### src/rtl/sel_seq_mult.sv
// Sequential shift-add multiplier with rotating operand-pair select.
//
// Picks one of four operand pairs (A*B, B*C, C*D, D*A) on an accepted start,
// then adds one shifted partial product per cycle for WIDTH cycles. The full
// 2*WIDTH-bit product, its low half and an overflow flag (upper half nonzero)
// are registered on the final iteration and held until the next result.
//
// Ports:
//   clk      rising-edge clock
//   rst      asynchronous active-high reset
//   start    operation request, sampled only in IDLE or DONE
//   A..D     WIDTH-bit unsigned operands
//   select   pair select: 00=A*B, 01=B*C, 10=C*D, 11=D*A
//   busy     high while iterating (exactly WIDTH cycles)
//   done     one-cycle pulse when product/out/error are fresh
//   product  full 2*WIDTH-bit product
//   out      product[WIDTH-1:0]
//   error    product[2*WIDTH-1:WIDTH] != 0
module sel_seq_mult #(
  parameter int unsigned WIDTH = 8
) (
  input  logic               clk,
  input  logic               rst,
  input  logic               start,
  input  logic [WIDTH-1:0]   A,
  input  logic [WIDTH-1:0]   B,
  input  logic [WIDTH-1:0]   C,
  input  logic [WIDTH-1:0]   D,
  input  logic [1:0]         select,
  output logic               busy,
  output logic               done,
  output logic [2*WIDTH-1:0] product,
  output logic [WIDTH-1:0]   out,
  output logic               error
);

  localparam int unsigned CntW = (WIDTH > 1) ? $clog2(WIDTH) : 1;
  localparam logic [CntW-1:0] LastCnt = CntW'(WIDTH - 1);

  typedef enum logic [1:0] {StIdle, StRun, StDone} state_e;

  state_e             state_q;
  logic [WIDTH-1:0]   mcand_q;
  logic [WIDTH-1:0]   mplier_q;
  logic [2*WIDTH-1:0] acc_q;
  logic [CntW-1:0]    cnt_q;
  logic [2*WIDTH-1:0] product_q;
  logic               error_q;

  logic [WIDTH-1:0]   op_first;
  logic [WIDTH-1:0]   op_second;
  logic [2*WIDTH-1:0] addend;
  logic [2*WIDTH-1:0] acc_d;

  // Operand pair rotation: first operand becomes the multiplicand.
  always_comb begin
    op_first  = A;
    op_second = B;
    unique case (select)
      2'b00: begin op_first = A; op_second = B; end
      2'b01: begin op_first = B; op_second = C; end
      2'b10: begin op_first = C; op_second = D; end
      2'b11: begin op_first = D; op_second = A; end
      default: ;
    endcase
  end

  // Multiplier is shifted right each step, so its LSB is the current bit;
  // the multiplicand stays put and is shifted by the iteration count instead.
  always_comb begin
    addend = '0;
    if (mplier_q[0]) begin
      addend = {{WIDTH{1'b0}}, mcand_q} << cnt_q;
    end
    acc_d = acc_q + addend;
  end

  always_ff @(posedge clk or posedge rst) begin
    if (rst) begin
      state_q   <= StIdle;
      mcand_q   <= '0;
      mplier_q  <= '0;
      acc_q     <= '0;
      cnt_q     <= '0;
      product_q <= '0;
      error_q   <= 1'b0;
    end else begin
      unique case (state_q)
        StIdle, StDone: begin
          if (start) begin
            mcand_q  <= op_first;
            mplier_q <= op_second;
            acc_q    <= '0;
            cnt_q    <= '0;
            state_q  <= StRun;
          end else begin
            state_q <= StIdle;
          end
        end
        StRun: begin
          acc_q    <= acc_d;
          mplier_q <= mplier_q >> 1;
          cnt_q    <= cnt_q + CntW'(1);
          if (cnt_q == LastCnt) begin
            product_q <= acc_d;
            error_q   <= |acc_d[2*WIDTH-1:WIDTH];
            state_q   <= StDone;
          end
        end
        default: state_q <= StIdle;
      endcase
    end
  end

  assign busy    = (state_q == StRun);
  assign done    = (state_q == StDone);
  assign product = product_q;
  assign out     = product_q[WIDTH-1:0];
  assign error   = error_q;

endmodule

### config.mk
export PLATFORM = ihp-sg13g2
export DESIGN_NAME = sel_seq_mult
export DESIGN_NICKNAME = d
export VERILOG_FILES = /design/src/rtl/sel_seq_mult.sv
export SDC_FILE = /design/constraint.sdc
export NUM_CORES = 1
export LEC_CHECK = 0
export ABC_AREA = 1
export BUFFER_PORTS_ARGS = -buffer_cell sg13g2_buf_2
export CAP_MARGIN = 20
export CORE_ASPECT_RATIO = 0.5
export CORE_UTILIZATION = 49
export CTS_BUF_LIST = sg13g2_buf_4
export DETAILED_ROUTE_END_ITERATION = 8
export MAX_ROUTING_LAYER = Metal4
export PLACE_DENSITY = 0.82
export REMOVE_ABC_BUFFERS = 1
export SYNTH_ARGS = -nofsm -noshare
export SYNTH_HDL_FRONTEND = slang
export SYNTH_SLANG_ARGS = --single-unit
export TNS_END_PERCENT = 20
### constraint.sdc
create_clock -name clk -period 2.62 [get_ports clk]
set_input_delay 0.524 -clock clk [delete_from_list [all_inputs] [get_ports clk]]
set_output_delay 0.524 -clock clk [all_outputs]
set_load 0.01 [all_outputs]
---- Word-level counts from Yosys, hierarchy flattened ----
Cells that the tools add are included.
storage, ports and cells
  flip-flop bits (word level) ............. 54
  input bits .............................. 37
  output and inout bits ................... 27
  logic and storage cells ................. 38
cells by class
  add/subtract/negate cells ............... 2
  eq/ne operators ......................... 8
  shift-type cells ........................ 1
  muxes and demuxes ....................... 12
  reduce and logical (&&, ||, !) cells .... 8
operators by type and width
  operator               count
  $pmux W8 S4            2
  $mux W16               2
  $pmux W16 S2           1
  $add A16 B16 Y16       1
  $pmux W8 S2            1
  $shl A8 B3 Y16         1
  $mux W8                1
  $reduce_or A8 Y1       1
  $eq A2 B2 Y1 const B   3
  $pmux W3 S2            1
  $reduce_and A2 Y1      3
  $eq A2 B1 Y1 const B   2
  $logic_not A2 Y1       2
  $pmux W2 S2            1
  $add A3 B1 Y3 const B  1
  $eq A3 B3 Y1 const B   1
  $mux W3                1
  $mux W2                1
  $ne A2 B1 Y1 const B   1
  $ne A2 B2 Y1 const B   1
  $reduce_bool A2 Y1     1
  $reduce_or A2 Y1       1
  $mux W1                1

---- Longest topological paths before layout ----
Gate-level depths: netlist of run 1.
  word-level depth ........................ 4
  depth in mapped cells ................... 27
  mapped depth without buffers ............ 26

---- Worst setup path before layout of run 1 ----
OpenSTA, ideal clock, no wires.
  path kind ............................... register -> register
  from .................................... register cnt_q[0]
  to ...................................... register error_q, in the netlist error
  library setup time ...................... 120 ps
  arrival time ............................ 1,826 ps
  data required time ...................... 2,500 ps
  slack ................................... 674 ps
  stages on the path, launching flop included .. 25
  buffers on the path ..................... 1
  clock period less this slack ............ 1,946 ps
  cell sequence ........................... dfrbpq_1 > buf_16 > nor2_2 > nand3_1 > nor2_2 > a21oi_2 > o21ai_1 > nand2_2 > nand2_2 > nand2_2 > nand2_2 > nand2_2 > nand3_1 > nand3_1 > nand2_2 > nand2_1 > xor2_1 > nor2_1 > nand2_2 > nor2_2 > nand2_2 > nand2_2 > nand3_1 > nor2_1 > nand2_1
on the way
  word-level cells in the longest chain between the ends .. 4
RTL lines
  what                      line  source
  start: declaration        46    logic [CntW-1:0] cnt_q;
  start signal: assignment  103   cnt_q <= cnt_q + CntW'(1);
  $shl A8 B3 Y16            73    addend = {{WIDTH{1'b0}}, mcand_q} << cnt_q;
  $mux W16                  72    if (mplier_q[0]) begin
  $add A16 B16 Y16          75    acc_d = acc_q + addend;
  $reduce_or A8 Y1          106   error_q <= |acc_d[2*WIDTH-1:WIDTH];
  end signal: assignment    106
  end: declaration          48    logic error_q;
Several ways; a longest one is shown, not always the timed one.
A chain may end at the register's enable or synchronous reset.

---- Worst setup path after layout of run 1 ----
  from .................................... register cnt_q[0]
  to ...................................... register product_q[15], in the netlist product[15]
on the way
  word-level cells in the longest chain between the ends .. 3
RTL lines
  what                    line  source
  $shl A8 B3 Y16          73
  $mux W16                72
  $add A16 B16 Y16        75
  end signal: assignment  85    product_q <= '0;
  end signal: assignment  105   product_q <= acc_d;
  end: declaration        47    logic [2*WIDTH-1:0] product_q;
Several ways; a longest one is shown, not always the timed one.

==> results of run 1 <==
==> worst register-to-register path, delay by kind of cell (launching register included) <==
family | cells | stage delay (ns)
flops | 1 | 0.24
buf+inv | 1 | 0.18
simple gates | 20 | 1.44
compound gates | 3 | 0.35
==> placed cells by master (no fill, tap or decap), drive strengths merged <==
master    n
nand2b    7
nand2   112
dfrbpq   54
or2       2
xor2      6
a21oi    17
and2      4
and3      1
nor3      1
mux2      8
nor2b    17
xnor2     7
o21ai    44
a221oi   10
inv      52
nor2     22
nand4     3
a22oi    24
nand3b    2
buf     104
nand3    23
a21o      9
==> layer usage <==
layer	share of wire [%]	track usage [%]	wire length, um	up-vias
Metal5	0	-	0	-
Metal4	2.3	0	265	0
Metal3	49	12.42	5768	50
Metal2	48	17.11	5619	1385
Metal1	-	-	-	1687
==> flip-flops by register name, indices dropped and copies added (netlist names) <==
| name | flops |
|---|---|
| mplier_q | 8 |
| state_q | 2 |
| product | 16 |
| mcand_q | 8 |
| acc_q | 16 |
| error | 1 |
| cnt_q | 3 |
==> how the worst max path moves through the flow <==
stage	end	slack (ns)	depth (start not counted)
5_1_grt	error$_DFFE_PP0P_	0.04	25
6_report	product[15]$_DFFE_PP0P_	0.31	24
3_3_place_gp	error$_DFFE_PP0P_	0.44	25
4_1_cts	error$_DFFE_PP0P_	0.34	25
3_5_place_dp	error$_DFFE_PP0P_	0.35	25
2_1_floorplan	error$_DFFE_PP0P_	0.54	24
==> area by class of cell <==
type	instances	share of cell area, %
inverters	50	4.122
clock inverters	2	0.1565
flip-flops and latches	54	38.04
clock buffers	9	1.878
multi-input cells	319	44.22
repair buffers	95	11.58
==> power by group through the flow <==
stage	Sequential, mW	Clock, mW	Combinational, mW
floorplan	1.83	0	1.04
global placement	1.80	0	1.54
detailed placement	1.80	0	1.58
CTS	1.79	0.303	1.58
global route	1.82	0.326	1.78
finish	1.78	0.294	1.58
==> logic make-up after synthesis <==
logic type / share of synthesized area, %
AO/OA/AOI/OAI: 17.34
XOR/XNOR: 3.018
buffers and inverters: 8.530
flip-flops: 42.30
multiplexers: 2.321
AND/OR/NAND/NOR: 26.49
==> through the flow <==
| step | instances | hold slack (ns) | instance area [um2] | power, mW | worst slack (ns) |
|---|---|---|---|---|---|
| finish | 529 | 0.2921 | 6955 | 3.654 | 0.3089 |
| global placement | 518 | 0.2799 | 6813 | 3.334 | 0.4399 |
| global route | 529 | 0.3095 | 6955 | 3.931 | 0.04011 |
| CTS | 529 | 0.2951 | 6955 | 3.674 | 0.3365 |
| floorplan | 423 | 0.2679 | 6007 | 2.879 | 0.5416 |
| detailed placement | 518 | 0.2815 | 6813 | 3.380 | 0.3456 |
==> impl_metrics.ini, run 1 <==
[sta]
drv_fanout = 0
final.setup.tns_ns = 0
slew_headroom_pct = 88.51
finalSetupViolCount = 0
finalHoldViolCount = 0
drv_slew = 0
fin_crit_sh_pct = 88.21
rsz0062_at_grt = false
max_freq_ghz = 0.4327
tightest_slew_ns = 0.2881
finalCriticalPeriod_ns = 2.311
skew_ns = 0.006364

[clock_network]
clock-root-buffer = buf_4
cts_resized = 0
tritoncts = done
clkTransAtPathRegs_ns = 0.05
clock_path_buffers = 2
ctsHoldBuffers = 0
cts_setup_buffers = 0
cts_buffers = 9
clock_latency_ns = 0.23
cts_sinks = 54
cts_max_level = 3

[pwr]
p_leak_nw = 358.7
seqPwrFrac_pct = 48.8
combPwrFrac_pct = 43.1
clkPwrFrac_pct = 8.0
irDropWorstVdd_mv = 19.27
power.internal_mw = 2.398
p_switching_mw = 1.255
p_sw_share_pct = 34.35
powerDensity_nw_per_um2 = 525.4

[logic_synthesis]
yosysWarnings = 1
netlist_instances = 447
netlist_top_cells_area = dfrbpq_1, nand2_1, o21ai_1
seq_area_frac_synth_pct = 42.30
synth_most_common_cell = nand2_1
ys_ff_latch = 54
synth_ff_type = dfrbpq_1
netlist_top_cells_count = nand2_1, dfrbpq_1, inv_1, o21ai_1, nand2_2
netlist.area_leader.share_pct = 42.30
yosys.area.top_type = dfrbpq_1
syn_area_per_cell_um2 = 13.99
syn_area_um2 = 6254
ys_types = 31

[drt]
via_count = 3122
viasPerCell = 5.902
routed_wl_mm = 11.65
routedWlPerCell_um = 22.03
drtAntennaViolNets = 0
first_pass_iters = 4
drc = 0
first_iter_violations = 158

[grt]
overflow = 0
antenna_found_initial = 0
grt_pass1_vias = 3218
grt_pass1_wl_mm = 18.84
grt_usage_pct = 10.15
grt_max_degree = 9

[hold_path]
min_from = product[8]$_DFFE_PP0P_
hold_path_depth = 2
hold_path.class = reg2reg
worstHoldEndpoint = product[8]$_DFFE_PP0P_

[critical_path]
critPathTopFamily = simple AND/OR/NAND/NOR gates
startpoint_type = register
crit_top_cell = nand2_2
cp.required_ns = 2.74
r2r-start = cnt_q[0]$_DFFE_PP0P_
crit_slowest_cell = dfrbpq_1
cp_max_fo = 8
ff2ff_setup_slack_ns = 0.31
max_stage_delay_ns = 0.24
startpoint = cnt_q[0]$_DFFE_PP0P_
critPathArrivalTime_ns = 2.43
r2r_cells = 24
end_kind = register
path_class = reg2reg
worst-path-buf-inv = 1
reg2reg_to = product[15]$_DFFE_PP0P_
crit_chain = buf_1 > nand2_1 > nand2_2 > nand3_1 > nor2_1 > a21oi_2 > o21ai_1 > nand2_2 > nand2_2 > nand2_2 > nand2_2 > nand2_2 > nand3_1 > nand3_1 > nand2_2 > nand3_1 > nand2_2 > nand2_2 > nand2_2 > nand2_2 > nand2_2 > nand3_1 > a21oi_2 > nand2b_1

[finish]
nFillCells = 646
fin_nets = 566
drive_gt1_share_pct = 21.36
postLayoutCoreUtil_pct = 57.73
multi_input_area_um2 = 3075
syn_to_final_growth_pct = 11.20
register_area_um2 = 2645
n_antenna_cell = 0

[floorplanning]
dieArea_um2 = 22380
die_w_um = 194.8
tap_cells = 0
ios = 64
start_util_pct = 51.91
dieHeight_um = 114.9
core_area_um2 = 12050
rows = 20

[placed_design]
gp_congestion = 0.7297
dp_hpwl_mm = 9.627
io_buffers = 63

[flow_run]
cap_violations = 0

[outcome]
status = finished clean
No activity file was read; power rests on OpenSTA's default activity.
==> inputs of run 2 (changes only) <==
==> constraint.sdc (replaced) <==
create_clock -name clk -period 2.62 [get_ports clk]
set_input_delay 0.786 -clock clk [delete_from_list [all_inputs] [get_ports clk]]
set_output_delay 0.786 -clock clk [all_outputs]
set_load 0.01 [all_outputs]
==> run 2 against run 1 <==
Effect of this change:
- via count down 2.6%
- fmax up 4.7%
- sequential cell count unchanged
- highest routed layer unchanged
- largest cell class unchanged
- final area down 0.13%
- utilization down 0.075 points
- first-iteration DRC count up 18%
- critical path depth unchanged
- die area unchanged
- largest power group unchanged
- clock power up 1%
==> impl_metrics.ini, run 2 (synthesis results as in run 1) <==
[sta]
drv_fanout = 0
max_freq_ghz = 0.4530
tightest_slew_ns = 0.2654
fin_crit_sh_pct = 84.26
rsz0062_at_grt = false
final.setup.tns_ns = 0
slew_headroom_pct = 89.42
drv_slew = 0
skew_ns = 0.008766
finalSetupViolCount = 0
finalHoldViolCount = 0
finalCriticalPeriod_ns = 2.208

[pwr]
clkPwrFrac_pct = 8.1
irDropWorstVdd_mv = 21.57
p_sw_share_pct = 34.63
p_leak_nw = 345.4
seqPwrFrac_pct = 48.9
powerDensity_nw_per_um2 = 527.8
p_switching_mw = 1.269
combPwrFrac_pct = 42.9
power.internal_mw = 2.396

[hold_path]
worstHoldEndpoint = product[10]$_DFFE_PP0P_
hold_path_depth = 2
min_from = product[10]$_DFFE_PP0P_
hold_path.class = reg2reg

[clock_network]
cts_buffers = 9
cts_sinks = 54
cts_resized = 0
tritoncts = done
ctsHoldBuffers = 0
cts_max_level = 3
clock_latency_ns = 0.24
cts_setup_buffers = 0
clock-root-buffer = buf_4
clock_path_buffers = 2
clkTransAtPathRegs_ns = 0.05

[drt]
viasPerCell = 5.761
drtAntennaViolNets = 0
routed_wl_mm = 11.77
drc = 0
first_pass_iters = 4
routedWlPerCell_um = 22.29
first_iter_violations = 187
via_count = 3042

[finish]
layout_commonest_cell = nand2_1
layout_common_cells = nand2_1, buf_2, dfrbpq_1
syn_to_final_growth_pct = 11.05
n_antenna_cell = 0
fin_nets = 565
fin_area_um2 = 6946
nFillCells = 711
drive_gt1_share_pct = 21.21
instances_no_fill = 528

[critical_path]
crit_top_cell = nand2_2
cp.required_ns = 2.75
reg2reg_to = error$_DFFE_PP0P_
worst-path-buf-inv = 1
max_stage_delay_ns = 0.26
path_class = reg2reg
critPathTopFamily = simple AND/OR/NAND/NOR gates
crit_chain = buf_1 > nand2_1 > o21ai_1 > a21oi_1 > nand3_1 > nor2b_2 > nand2_2 > nand2_2 > nand2_2 > nand2_2 > nand2_2 > nand3_1 > nand3_1 > nand2_2 > nand2_1 > xor2_1 > nor2_1 > nand2_2 > nor2_2 > nand2_2 > nand2_2 > nand3_1 > nor2_1 > nand2_1
r2r-start = cnt_q[0]$_DFFE_PP0P_
r2r_cells = 24
end_kind = register
ff2ff_setup_slack_ns = 0.41
startpoint_type = register
cp_max_fo = 7
critPathArrivalTime_ns = 2.34
crit_slowest_cell = dfrbpq_1

[floorplanning]
ios = 64
tap_cells = 0
core_area_um2 = 12050
dieHeight_um = 114.9
dieArea_um2 = 22380
die_w_um = 194.8
rows = 20
start_util_pct = 51.91

[grt]
grt_pass1_vias = 3225
overflow = 0
grt_max_degree = 9
antenna_found_initial = 0
grt_pass1_wl_mm = 18.97
grt_usage_pct = 10.29

[placed_design]
dpl_cell_area_um2 = 6804
dp_hpwl_mm = 9.682
io_buffers = 63
gp_congestion = 0.7267
dp.cells = 517

[outcome]
status = finished clean

[flow_run]
cap_violations = 0
run 2: cell count changes in the layout (fill, tap and decap cells not counted):
| cell | previous run | this run |
|---|---|---|
| buf_2 | 64 | 63 |
run 2: cell type report:
cell class / instances / area, um2 / share of cell area [%]
clock buffer: 9 / 130.6 / 1.881
clock inverter: 2 / 10.89 / 0.1567
inverter: 50 / 286.7 / 4.127
multi-input combinational: 319 / 3075 / 44.28
sequential: 54 / 2645 / 38.09
timing repair buffer: 94 / 796.5 / 11.47
run 2: per-stage QoR:
stage	worst slack, ns	hold slack [ns]	utilization, %	total power [mW]
6_report	0.4123	0.2909	57.65	3.666
5_1_grt	0.1215	0.3146	57.65	3.942
4_1_cts	0.4178	0.2955	57.65	3.681
3_5_place_dp	0.4261	0.2826	56.48	3.386
3_3_place_gp	0.5022	0.2777	56.48	3.339
2_1_floorplan	0.5416	0.2679	-	2.879
run 2: routing by layer:
layer | wire, um | share of wire [%] | vias up | track usage (%)
Metal3 | 5901 | 50 | 26 | 12.67
Metal5 | 0 | 0 | - | -
Metal2 | 5736 | 49 | 1338 | 17.23
Metal1 | - | - | 1678 | -
Metal4 | 130 | 1.1 | 0 | 0
run 2: power by group through the flow:
| stage | clock (mW) | combinational [mW] | sequential (mW) |
|---|---|---|---|
| floorplan | 0 | 1.04 | 1.83 |
| global placement | 0 | 1.54 | 1.80 |
| detailed placement | 0 | 1.57 | 1.81 |
| CTS | 0.306 | 1.58 | 1.80 |
| global route | 0.335 | 1.78 | 1.83 |
| finish | 0.298 | 1.57 | 1.79 |
run 2: tightest hold or removal path, delay by kind of cell, from the launching register on:
family | cells | cell delay [ns]
flip-flops | 1 | 0.18
AO/OA/AOI/OAI | 1 | 0.04
AND/OR/NAND/NOR | 1 | 0.04
run 2: how the worst max path moves through the flow:
stage                               from                 endpoint  slack [ns]  cells past startpoint
floorplan           cnt_q[0]$_DFFE_PP0P_        error$_DFFE_PP0P_        0.54                     24
global placement    cnt_q[0]$_DFFE_PP0P_        error$_DFFE_PP0P_        0.50                     24
detailed placement  cnt_q[0]$_DFFE_PP0P_        error$_DFFE_PP0P_        0.43                     24
CTS                 cnt_q[0]$_DFFE_PP0P_  product[15]$_DFFE_PP0P_        0.42                     23
global route        cnt_q[0]$_DFFE_PP0P_        error$_DFFE_PP0P_        0.12                     23
finish              cnt_q[0]$_DFFE_PP0P_        error$_DFFE_PP0P_        0.41                     24
==> inputs of run 3 (changes only) <==
clock period = 2.2 ns   (was 2.62 ns; I/O delays follow)
==> run 3 against run 2 <==
Effect of this change:
- non-clock buffer count up 17
- critical endpoint is now acc_q[15]$_DFFE_PP0P_
- clock-buffer cell count unchanged
- die area did not move
- sequential power rose by 20%
- sequential cell count unchanged
==> impl_metrics.ini, run 3 (synthesis results as in run 1) <==
[placed_design]
dp_hpwl_mm = 9.871
gp_congestion = 0.7365
dpl_cell_area_um2 = 6857
io_buffers = 63

[clock_network]
clock_path_buffers = 2
clock_latency_ns = 0.24
cts_sinks = 54
tritoncts = done
cts_buffers = 9
clock-root-buffer = buf_4
cts_max_level = 3
clkTransAtPathRegs_ns = 0.06

[sta]
final.setup.tns_ns = 0
holdWs_ns = 0.2917
finalSetupViolCount = 0
slew_headroom_pct = 89.83
finalHoldViolCount = 0
drv_fanout = 0
max_freq_ghz = 0.4664
tightest_slew_ns = 0.2551
finalCriticalPeriod_ns = 2.144
drv_slew = 0
skew_ns = 0.01021
fin_crit_sh_pct = 97.45
rsz0062_at_grt = true

[grt]
antenna_found_initial = 0
grt_usage_pct = 10.60
grt_pass1_vias = 3379
overflow = 0
grt_pass1_wl_mm = 19.70
grt_max_degree = 9

[drt]
via_count = 3215
routed_wl_mm = 12.26
first_pass_iters = 4
viasPerCell = 5.899
routedWlPerCell_um = 22.50
drtAntennaViolNets = 0
wl_metal4_um = 335
drc = 0
metal2_length_mm = 5.829
first_iter_violations = 245
metal3_length_mm = 6.095

[critical_path]
end_kind = register
cp_max_fo = 7
cp.required_ns = 2.31
startpoint_type = register
path_class = reg2reg
critPathArrivalTime_ns = 2.25

[finish]
postLayoutCoreUtil_pct = 58.98
register_area_um2 = 2649
nFillCells = 661
layout_commonest_cell = nand2_1
fin_area_um2 = 7105
multi_input_area_um2 = 3094
syn_to_final_growth_pct = 13.61
drive_gt1_share_pct = 22.75
fin_nets = 582
n_antenna_cell = 0
layout_common_cells = nand2_1, buf_2, dfrbpq_1

[floorplanning]
core_area_um2 = 12050
dieArea_um2 = 22380
dieHeight_um = 114.9
die_w_um = 194.8
start_util_pct = 51.91
tap_cells = 0
ios = 64
rows = 20

[flow_run]
cap_violations = 0

[pwr]
powerDensity_nw_per_um2 = 629.2
total_power_mw = 4.471
p_leak_nw = 346.8
irDropWorstVdd_mv = 11.92

[outcome]
status = finished clean

[hold_path]
hold_path.class = reg2reg
-- run 3: changes by cell type in the layout (fill, tap and decap cells not counted), moves of 2 or more --
cell	before	now
nand2_1	84	80
dfrbpq_2	0	2
nand2_2	28	32
buf_1	31	43
dfrbpq_1	54	52
buf_2	63	67
-- run 3: worst max-delay path, cell delays in order, from the launching register on --
cell and delay [ns]:
dfrbpq_2 0.25, inv_4 0.04, nand2_2 0.03, nand2_2 0.06, buf_1 0.08, nor2_1 0.06, a21oi_1 0.07, nand3_1 0.09
nor2b_2 0.15, nand2_2 0.06, nand2_2 0.05, nand2_2 0.06, nand2_2 0.05, nand2_2 0.05, nand3_1 0.05, nand3_1 0.13
nand2_2 0.06, nand3_1 0.11, nand2_2 0.06, nand2_2 0.06, nand2_2 0.04, nand2_2 0.07, nand2_2 0.05, nand3_1 0.11
nand2_1 0.06, nand2_1 0.05, o21ai_1 0.04
-- run 3: per-stage QoR --
stage	cells	setup slack, ns
finish	545	0.05607
global placement	524	0.06888
global route	545	-0.1942
floorplan	423	0.1216
CTS	535	0.005719
detailed placement	524	-0.03529
-- run 3: final timing paths --
path | start | endpoint | slack [ns] | cells past startpoint
max | cnt_q[0]$_DFFE_PP0P_ | acc_q[15]$_DFFE_PP0P_ | 0.06 | 26
min | product[8]$_DFFE_PP0P_ | product[8]$_DFFE_PP0P_ | 0.29 | 2
max reg2reg | cnt_q[0]$_DFFE_PP0P_ | acc_q[15]$_DFFE_PP0P_ | 0.06 | 26
min reg2reg | product[8]$_DFFE_PP0P_ | product[8]$_DFFE_PP0P_ | 0.29 | 2
max in group asynchronous | rst | acc_q[4]$_DFFE_PP0P_ | 0.96 | 4
min in group asynchronous | rst | product[14]$_DFFE_PP0P_ | 0.77 | 2
-- run 3: area by class of cell --
class | instances | area share (%)
multi-input cells | 319 | 43.54
clock inverters | 2 | 0.1532
inverters | 50 | 4.035
flip-flops and latches | 54 | 37.28
clock buffers | 9 | 1.839
repair buffers | 111 | 13.15
-- run 3: metal layers --
layer,global-route usage (%),vias up,part of all wire (%)
Metal1,-,1720,-
Metal2,17.58,1431,48
Metal3,13.18,64,50
Metal4,0,0,2.7
Metal5,-,-,0
-- run 3: power by group --
group / internal, mW / switching [mW]
Combinational: 0.797 / 1.18
Sequential: 1.96 / 0.175
Clock: 0.154 / 0.204
-- run 3: repair_timing --
action	CTS	global route
endpoints found under the setup margin	4	14
hold buffers	0	0
resized for setup	1	10
pin swaps	0	10
setup buffers	0	10
